$ cat src/rtl/if_id_pipe_elastic.sv
// ---------------------------------------------------------------------------
// if_id_pipe_elastic : IF->ID bundle register, 2-entry elastic (main + skid)
// Optional lane compaction on capture with `define IFID_COMPACT_EN. Rev 1.0
// ---------------------------------------------------------------------------
`default_nettype none

module if_id_pipe_elastic #(
  parameter int LANES     = 2,
  parameter int PAYLOAD_W = 128
) (
  input  logic                         clk,
  input  logic                         Reset,
  input  logic                         flush,
  input  logic [LANES-1:0]             in_valid,
  input  logic [LANES*PAYLOAD_W-1:0]   in_payload,
  output logic                         in_ready,
  output logic [LANES-1:0]             out_valid,
  output logic [LANES*PAYLOAD_W-1:0]   out_payload,
  input  logic                         out_ready,
  output logic [1:0]                   occupancy
);

  typedef enum logic [1:0] {
    EMPTY = 2'd0,
    ONE   = 2'd1,
    TWO   = 2'd2
  } state_t;

  state_t                       state_q, state_d;
  logic                         in_ready_q, in_ready_d;
  logic [LANES-1:0]             main_valid_q, main_valid_d;
  logic [LANES*PAYLOAD_W-1:0]   main_payload_q, main_payload_d;
  logic [LANES-1:0]             skid_valid_q, skid_valid_d;
  logic [LANES*PAYLOAD_W-1:0]   skid_payload_q, skid_payload_d;

  logic                         accept;
  logic                         fire;
  logic [LANES-1:0]             cap_valid;
  logic [LANES*PAYLOAD_W-1:0]   cap_payload;

`ifdef IFID_COMPACT_EN
  // Each valid lane lands in the slot equal to the count of valid lanes below it.
  always_comb begin
    int pos;
    pos         = 0;
    cap_valid   = '0;
    cap_payload = '0;
    for (int i = 0; i < LANES; i++) begin
      pos = 0;
      for (int k = 0; k < i; k++) begin
        pos = pos + int'(in_valid[k]);
      end
      for (int j = 0; j < LANES; j++) begin
        if (in_valid[i] && (pos == j)) begin
          cap_valid[j]                            = 1'b1;
          cap_payload[j*PAYLOAD_W +: PAYLOAD_W]   = in_payload[i*PAYLOAD_W +: PAYLOAD_W];
        end
      end
    end
  end
`else
  always_comb begin
    cap_valid   = in_valid;
    cap_payload = in_payload;
  end
`endif

  always_comb begin
    accept         = in_ready_q && (|in_valid);
    fire           = out_ready && (state_q != EMPTY);
    state_d        = state_q;
    main_valid_d   = main_valid_q;
    main_payload_d = main_payload_q;
    skid_valid_d   = skid_valid_q;
    skid_payload_d = skid_payload_q;

    case (state_q)
      EMPTY: begin
        if (accept) begin
          state_d        = ONE;
          main_valid_d   = cap_valid;
          main_payload_d = cap_payload;
        end
      end
      ONE: begin
        if (accept && fire) begin
          main_valid_d   = cap_valid;
          main_payload_d = cap_payload;
        end else if (accept) begin
          state_d        = TWO;
          skid_valid_d   = cap_valid;
          skid_payload_d = cap_payload;
        end else if (fire) begin
          state_d        = EMPTY;
          main_valid_d   = '0;
          main_payload_d = '0;
        end
      end
      TWO: begin
        if (fire) begin
          state_d        = ONE;
          main_valid_d   = skid_valid_q;
          main_payload_d = skid_payload_q;
          skid_valid_d   = '0;
          skid_payload_d = '0;
        end
      end
      default: begin
        state_d        = EMPTY;
        main_valid_d   = '0;
        main_payload_d = '0;
        skid_valid_d   = '0;
        skid_payload_d = '0;
      end
    endcase

    if (flush) begin
      state_d        = EMPTY;
      main_valid_d   = '0;
      main_payload_d = '0;
      skid_valid_d   = '0;
      skid_payload_d = '0;
    end

    // Ready is a function of the next state only, so it never sees out_ready combinationally.
    in_ready_d = (state_d != TWO);
  end

  always_ff @(posedge clk) begin
    if (Reset) begin
      state_q        <= EMPTY;
      in_ready_q     <= 1'b1;
      main_valid_q   <= '0;
      main_payload_q <= '0;
      skid_valid_q   <= '0;
      skid_payload_q <= '0;
    end else begin
      state_q        <= state_d;
      in_ready_q     <= in_ready_d;
      main_valid_q   <= main_valid_d;
      main_payload_q <= main_payload_d;
      skid_valid_q   <= skid_valid_d;
      skid_payload_q <= skid_payload_d;
    end
  end

  assign in_ready    = in_ready_q;
  assign out_valid   = main_valid_q;
  assign out_payload = main_payload_q;
  assign occupancy   = state_q;

endmodule

`default_nettype wire

$ cat config.mk
export PLATFORM = asap7
export DESIGN_NAME = if_id_pipe_elastic
export DESIGN_NICKNAME = d
export VERILOG_FILES = /design/src/rtl/if_id_pipe_elastic.sv
export SDC_FILE = /design/constraint.sdc
export NUM_CORES = 1
export LEC_CHECK = 0
export BUFFER_PORTS_ARGS = -buffer_cell BUFx3_ASAP7_75t_R
export CORE_MARGIN = 1
export CORE_UTILIZATION = 55
export CORNER = TC
export CTS_BUF_LIST = BUFx2_ASAP7_75t_R
export DETAILED_ROUTE_END_ITERATION = 12
export PLACE_DENSITY_LB_ADDON = 0.1
export SYNTH_ARGS = -nofsm -noshare
export SYNTH_HDL_FRONTEND = slang
export SYNTH_SLANG_ARGS = --single-unit
export TNS_END_PERCENT = 1
$ cat constraint.sdc
# times in ps, capacitances in fF
create_clock -name clk -period 440 [get_ports clk]
set_input_delay 22 -clock clk [delete_from_list [all_inputs] [get_ports clk]]
set_output_delay 22 -clock clk [all_outputs]
set_load 2 [all_outputs]
Word-level counts from Yosys, hierarchy flattened --
Cells that the tools add are included.
Word-level totals: flip-flop bits (word level) 519, bits of input ports 262, output and inout port bits 261, word-level logic and storage cells 48
Operators by class: eq/ne operators 9, mux-type cells 23, bitwise logic cells 1, reduce and logical (&&, ||, !) cells 9
Operators with widths (number):
- $mux W256 | 6
- $pmux W256 S3 | 2
- $mux W2 | 12
- $pmux W2 S3 | 3
- $ne A2 B2 Y1 const B | 5
- $reduce_and A4 Y1 | 2
- $ne A3 B3 Y1 const B | 2
- $reduce_or A2 Y1 | 2
- $logic_and A1 B1 Y1 | 3
- $eq A2 B1 Y1 const B | 1
- $eq A2 B2 Y1 const B | 1
- $logic_not A2 Y1 | 1
- $reduce_bool A2 Y1 | 1
- $not A1 Y1 | 1

Depth between registers and ports, before layout --
Gate-level depths: netlist of run 1.
depth in word-level cells 8, mapped depth 8

Least setup slack after synthesis of run 1 --
No wires, ideal clock.
path kind register to register, start reg in_ready_q, in the netlist in_ready, end reg main_payload_q[221], in the netlist out_payload[221], data arrival time 236.2 ps, required time 419.6 ps, setup slack 183.4 ps, stages on the path, launching flop included 7, period minus slack after synthesis 256.6 ps, path through DFFHQNx1 INVx2 AND5x2 BUFx3 BUFx3 AOI22x1 AOI211x1
Between the ends: cells in the longest elaborated chain, start to end 4, elaborated cells on any way between the ends 8
RTL lines:
- from (decl) | RTL line 30 | logic in_ready_q, in_ready_d;
- from (signal assigned) | RTL line 139 | in_ready_q <= in_ready_d;
- $logic_and A1 B1 Y1 (*) | RTL line 69 | accept = in_ready_q && (|in_valid);
- $logic_and A1 B1 Y1 | RTL line 86 | if (accept && fire) begin
- $ne A3 B3 Y1 (no line) or $mux W256 (tied branches)
- $reduce_and A4 Y1 (no line) or $pmux W256 S3 (tied branches)
- to (signal assigned) | RTL line 141 | main_payload_q <= main_payload_d;
- to (decl) | RTL line 32 | logic [LANES*PAYLOAD_W-1:0] main_payload_q, main_payload_d;
Mark *: on every way between the ends. The rest lies on a longest branch, timed or not. A chain may end at the register's enable or synchronous reset.

Final worst setup path of run 1 --
start reg state_q[1], in the netlist occupancy[1], end reg main_payload_q[178], in the netlist out_payload[178]
Between the ends: cells in the longest elaborated chain, start to end 5, elaborated cells on any way between the ends 13
RTL lines:
- from (decl) | RTL line 29 | state_t state_q, state_d;
- from (signal assigned) | RTL line 138 | state_q <= state_d;
- $reduce_bool A2 Y1 | RTL line 70 | fire = out_ready && (state_q != EMPTY);
- $logic_and A1 B1 Y1 | RTL line 70
- $logic_and A1 B1 Y1 | RTL line 86
- $ne A3 B3 Y1 (no line) or $mux W256 (tied branches)
- $reduce_and A4 Y1 (no line) or $pmux W256 S3 (tied branches)
Several ways; a longest one is shown, not always the timed one.

==> impl_metrics.json, run 1 <==
{
  "fmax_mhz": 2040,
  "maxSlewViolCount": 277,
  "area_growth_pct": 37.8,
  "yosys.area.top_type": "DFFHQNx1",
  "worstMarginPinSlew_ps": 438,
  "clk_latency_ps": 123,
  "power.total_w": 0.00346,
  "synthTopCellsByArea": "DFFHQNx1 31%, AO21x1 14%, AOI211x1 9.3%, AOI22x1 7.7%, OA211x2 6.3%",
  "synth_warnings": 1,
  "cts_tree": "done",
  "dieArea_um2": 1000,
  "grtUsageTotal_pct": 14.9,
  "start_util_pct": 55.6,
  "avgViaCountPerCell": 7.82,
  "cp-start-kind": "register",
  "rows": 109,
  "wl_m4_um": 2160,
  "n_antenna_cell": 0,
  "die_w_um": 31.7,
  "drtIter0Drc": 1306,
  "drive_above_1_share_pct": 49.2,
  "drv_cap": 0,
  "hp-start": "in_payload[148]",
  "wl_m3_um": 7650,
  "portBuffers": 522,
  "crit_fanout": 155,
  "worst_setup_path_end_kind": "register",
  "crit_required_ps": 543,
  "synth.cell_area_um2": 485,
  "synth.yosys.seq_area_share_pct": 31.2,
  "numCtsBuffers": 97,
  "synth.distinct_cells": 25,
  "fill_cells": 3815,
  "clock_sinks": 519,
  "relSlewSlack_pct": -36.8,
  "clkTransAtPathRegs_ps": 26,
  "grt_start_max_net_pins": 196,
  "post-cts-setup-buffer-count": 0,
  "setup_violations": 54,
  "hold_ws_ps": 13.3,
  "drc": 0,
  "hold_violations": 0,
  "pre_cts_ws_ps": 88.2,
  "ant_nets": 0,
  "via_count": 49889,
  "min_delay_path_depth": 8,
  "layout_setup_ws_ps": -50.3,
  "htreeDepth": 3,
  "grt_overflow": 0,
  "grt_first_pass_wirelength_um": 20000,
  "peakVddDrop_uv": 2310,
  "ios": 523,
  "die_h_um": 31.7,
  "fin_nets": 6313,
  "drtPass1Iterations": 4,
  "wl_per_cell_um": 2.37,
  "post_cts_resized": 0,
  "m2Wirelength_um": 4760,
  "powerDensity_nw_per_um2": 5170,
  "synth-seq-cells": 519,
  "clockBufferDepth": 3,
  "avgSynthCellArea_um2": 0.125,
  "multi_input_area_um2": 285,
  "status": "finished with violations",
  "reg2reg_from": "occupancy[1]",
  "grt_pass1_vias": 39346,
  "gp_congestion": 0.549,
  "violations": "max-slew violations, negative setup slack",
  "r2r_slack_ps": -50,
  "dp_hpwl_um": 7280,
  "min_period_ps": 490,
  "register_area_um2": 151,
  "root_buffer": "BUFx2",
  "critPathKind": "register to register",
  "fin_worst_skew_ps": 11.2,
  "hold_path.class": "input pin to register",
  "synthCells": 3871,
  "p_leak_nw": 606,
  "finalCritPeriodShare_pct": 111,
  "reg2reg_depth": 4,
  "hold_end": "out_payload[148]",
  "drt_wl_total_um": 15100,
  "synth_nets": 4133,
  "fin_setup_tns_ps": -1246,
  "core_region_area_um2": 872,
  "reg2reg_to": "out_payload[178]",
  "worstPathArrival_ps": 593,
  "synth_top_area_share_pct": 31.2
}
[critical path: stages (launching register included)]
cell and delay (ps):
DFFHQNx3 107, BUFx10 49, OA211x2 137, AO21x1 27, AOI211x1 15
[where the power goes]
part | total (W) | switching [W] | internal [W]
clock network | 0.000870 | 0.000555 | 0.000315
registers | 0.00150 | 0.0000422 | 0.00146
logic | 0.00108 | 0.000548 | 0.000536
[what timing repair did]
| item | CTS | global route |
|---|---|---|
| endpoints found under the setup margin | 0 | 0 |
| hold endpoints to repair | 519 | 474 |
| hold buffers | 888 | 1064 |
[state kept, by name, indices dropped and copies added (netlist names)]
name,count
occupancy,2
skid_payload_q,256
skid_valid_q,2
out_payload,256
out_valid,2
in_ready,1
[how the worst max path moves through the flow]
stage,from,end,depth (start not counted)
CTS,occupancy[1],occupancy[1],3
detailed placement,occupancy[1],out_payload[108],4
finish,occupancy[1],out_payload[178],4
global route,occupancy[1],out_payload[100],5
floorplan,in_ready,out_payload[221],6
global placement,occupancy[1],out_payload[105],4
[cells in the mapped netlist, drive strengths merged]
library cell	count
BUF	487
AO32	1
NAND2	259
AND4	258
AND3	3
AOI21	260
OR5	1
OR3	4
AOI211	257
NOR2	258
AND5	4
AND2	2
OR2	2
OA211	261
DFFHQN	519
INV	263
OA21	8
AO21	769
AOI22	255
[area by class of cell]
type                    count  area share, %
clock buffers             136           1.48
clock inverters            21          0.185
inverters                 263           1.74
multi-input cells        2602           42.6
flip-flops and latches    519           22.6
well taps                 273           1.19
repair buffers           2568           30.2
[cell usage in the layout (no fill, tap or decap), drive strengths merged]
cell type and n:
OR5 1, NAND2 259, OA211 261, INV 284, AOI22 255, AOI21 260
BUF 2704, OR3 4, DFFHQN 519, NOR2 258, AND5 4, AO21 769
AO32 1, AND2 2, OR2 2, OA21 8, AND3 3, AND4 258
AOI211 257
[layer usage]
layer | vias up | global-route usage [%] | part of all wire [%]
M7 | - | 0 | 0
M6 | 0 | 0 | 0
M5 | 2 | 3.26 | 3.7
M4 | 601 | 3.96 | 14
M3 | 4481 | 30.1 | 51
M2 | 26402 | 35.1 | 31
M1 | 18403 | - | -
[metrics by stage]
step | util [%] | instances | instance area, um2
floorplan | - | 3871 | 485
global placement | 58.8 | 4269 | 513
detailed placement | 58.8 | 4269 | 513
CTS | 67.5 | 5314 | 589
global route | 76.6 | 6382 | 668
finish | 76.6 | 6382 | 668
[cell families after synthesis]
| family | Yosys count | share of synthesized area, % |
|---|---|---|
| AO/OA/AOI/OAI | 1811 | 43.5 |
| AND/OR/NAND/NOR | 791 | 15.1 |
| flip-flops | 519 | 31.2 |
| buffers and inverters | 750 | 10.1 |
No activity file was read; power rests on OpenSTA's default activity.
==> inputs of run 2 (changes only) <==
REMOVE_ABC_BUFFERS = 1   (was not set)
==> run 2 against run 1 <==
Clock-buffer cell count up 15. Die area unchanged. Critical path type unchanged. The flow finishes with violations (negative hold slack, max-slew violations, negative setup slack). Register-to-register slack better by 3 ps. Global-route usage down 0.066 points. Flip-flop and latch count unchanged. Wire length down 3.3%. Cell area down 0.53%. Core utilization down 0.41 points. Final cell count down 0.42%. Largest power group unchanged. Non-clock buffer count down 35.
==> impl_metrics.json, run 2 (synthesis results as in run 1) <==
{
  "ant_nets": 0,
  "min_period_ps": 488,
  "crit_required_ps": 544,
  "worst_setup_path_end_kind": "register",
  "status": "finished with violations",
  "clock_sinks": 519,
  "fin_nets": 6275,
  "cts_tree": "done",
  "numCtsBuffers": 94,
  "wl_per_cell_um": 2.30,
  "layout_setup_ws_ps": -47.6,
  "violations": "negative hold slack, max-slew violations, negative setup slack",
  "gp_congestion": 0.563,
  "drc": 0,
  "ios": 523,
  "drive_above_1_share_pct": 49.0,
  "grtUsageTotal_pct": 14.8,
  "critPathKind": "register to register",
  "start_util_pct": 55.6,
  "root_buffer": "BUFx2",
  "worstPathArrival_ps": 591,
  "reg2reg_to": "out_payload[31]",
  "drt_wl_total_um": 14600,
  "portBuffers": 522,
  "avgViaCountPerCell": 7.71,
  "grt_pass1_vias": 38917,
  "final_cell_mix": "2094 x BUFx2, 768 x AO21x1, 542 x BUFx3, 517 x DFFHQNx1, 261 x OA211x2",
  "p_leak_nw": 600,
  "dp_hpwl_um": 7010,
  "crit_fanout": 188,
  "cp-start-kind": "register",
  "pre_cts_ws_ps": 93.7,
  "peakVddDrop_uv": 1910,
  "grt_start_max_net_pins": 191,
  "area_growth_pct": 37.0,
  "grt_overflow": 0,
  "r2r_slack_ps": -48,
  "reg2reg_from": "occupancy[0]",
  "worstMarginPinSlew_ps": 526,
  "rsz0062_at_grt": "no",
  "setup_violations": 59,
  "n_antenna_cell": 0,
  "clk_latency_ps": 126,
  "finalCritPeriodShare_pct": 111,
  "drtIter0Drc": 1246,
  "drv_cap": 0,
  "hold_ws_ps": -37.9,
  "maxSlewViolCount": 351,
  "htreeDepth": 3,
  "hp-start": "in_payload[80]",
  "die_w_um": 31.7,
  "clockBufferDepth": 3,
  "dieArea_um2": 1000,
  "relSlewSlack_pct": -64.3,
  "core_region_area_um2": 872,
  "clkTransAtPathRegs_ps": 26,
  "drtPass1Iterations": 4,
  "fmax_mhz": 2050,
  "via_count": 49018,
  "min_delay_path_depth": 5,
  "rows": 109,
  "fin_worst_skew_ps": 12.5,
  "hold_path.class": "input pin to register",
  "hold_violations": 68,
  "powerDensity_nw_per_um2": 5210,
  "grt_first_pass_wirelength_um": 19800,
  "final_util_pct": 76.2,
  "final_common_cell": "BUFx2",
  "reg2reg_depth": 5,
  "hold_end": "out_payload[80]",
  "die_h_um": 31.7
}
==> run 2: changes by cell type in the layout (fill, tap and decap cells not counted) <==
cell	change
BUFx6f	+5
BUFx10	+1
BUFx2	+6
BUFx3	-27
INVx2	-8
BUFx24	-5
INVx3	+1
==> run 2: power breakdown <==
part | total [W] | switching, W | internal [W]
clock network | 0.000890 | 0.000546 | 0.000344
registers | 0.00150 | 0.0000425 | 0.00146
logic | 0.00107 | 0.000540 | 0.000533
==> run 2: repair_timing <==
item	CTS	global route
endpoints found under the hold margin	519	432
hold buffers	883	1060
resized for setup	0	0
setup buffers	0	0
endpoints found under the setup margin	0	0
==> run 2: metal layers <==
layer | global-route usage, % | vias up | wire, um
M7 | 0 | - | 0
M1 | - | 18338 | -
M4 | 4.41 | 597 | 2000
M5 | 3.87 | 2 | 588
M2 | 34.0 | 25911 | 4640
M6 | 0 | 0 | 1
M3 | 29.9 | 4170 | 7400
==> run 2: final cells by class <==
| cell class | count | area, um2 |
|---|---|---|
| well taps | 273 | 7.96 |
| clock buffers | 151 | 11.0 |
| inverters | 263 | 11.7 |
| fillers | 3877 | 208 |
| multi-input cells | 2602 | 285 |
| clock inverters | 14 | 0.846 |
| repair buffers | 2533 | 197 |
| flip-flops and latches | 519 | 151 |
==> run 2: how the worst max path moves through the flow <==
stage | from | to | slack, ps
finish | occupancy[0] | out_payload[31] | -48
detailed placement | occupancy[0] | out_payload[78] | 94
global placement | occupancy[0] | out_payload[29] | 98
CTS | occupancy[1] | occupancy[1] | 38
global route | occupancy[1] | occupancy[1] | 24
floorplan | occupancy[0] | out_payload[206] | -5749
==> run 2: worst max-delay path, cell delays in order (launching register included) <==
cell	delay (ps)
DFFHQNx3	74
BUFx6f	38
BUFx10	53
OA211x2	98
AO21x1	25
AOI211x1	16
==> run 2: per-stage QoR <==
step | hold slack, ps | cells | area (um2) | setup TNS (ps) | power [W]
after floorplan | 32.0 | 3384 | 447 | -2624770 | 0.00246
after global placement | 51.5 | 4245 | 510 | 0 | 0.00236
after detailed placement | 51.9 | 4245 | 510 | 0 | 0.00236
after CTS | -87.5 | 5293 | 587 | 0 | 0.00328
after global routing | -56.6 | 6355 | 665 | 0 | 0.00355
final | -37.9 | 6355 | 665 | -1216 | 0.00347
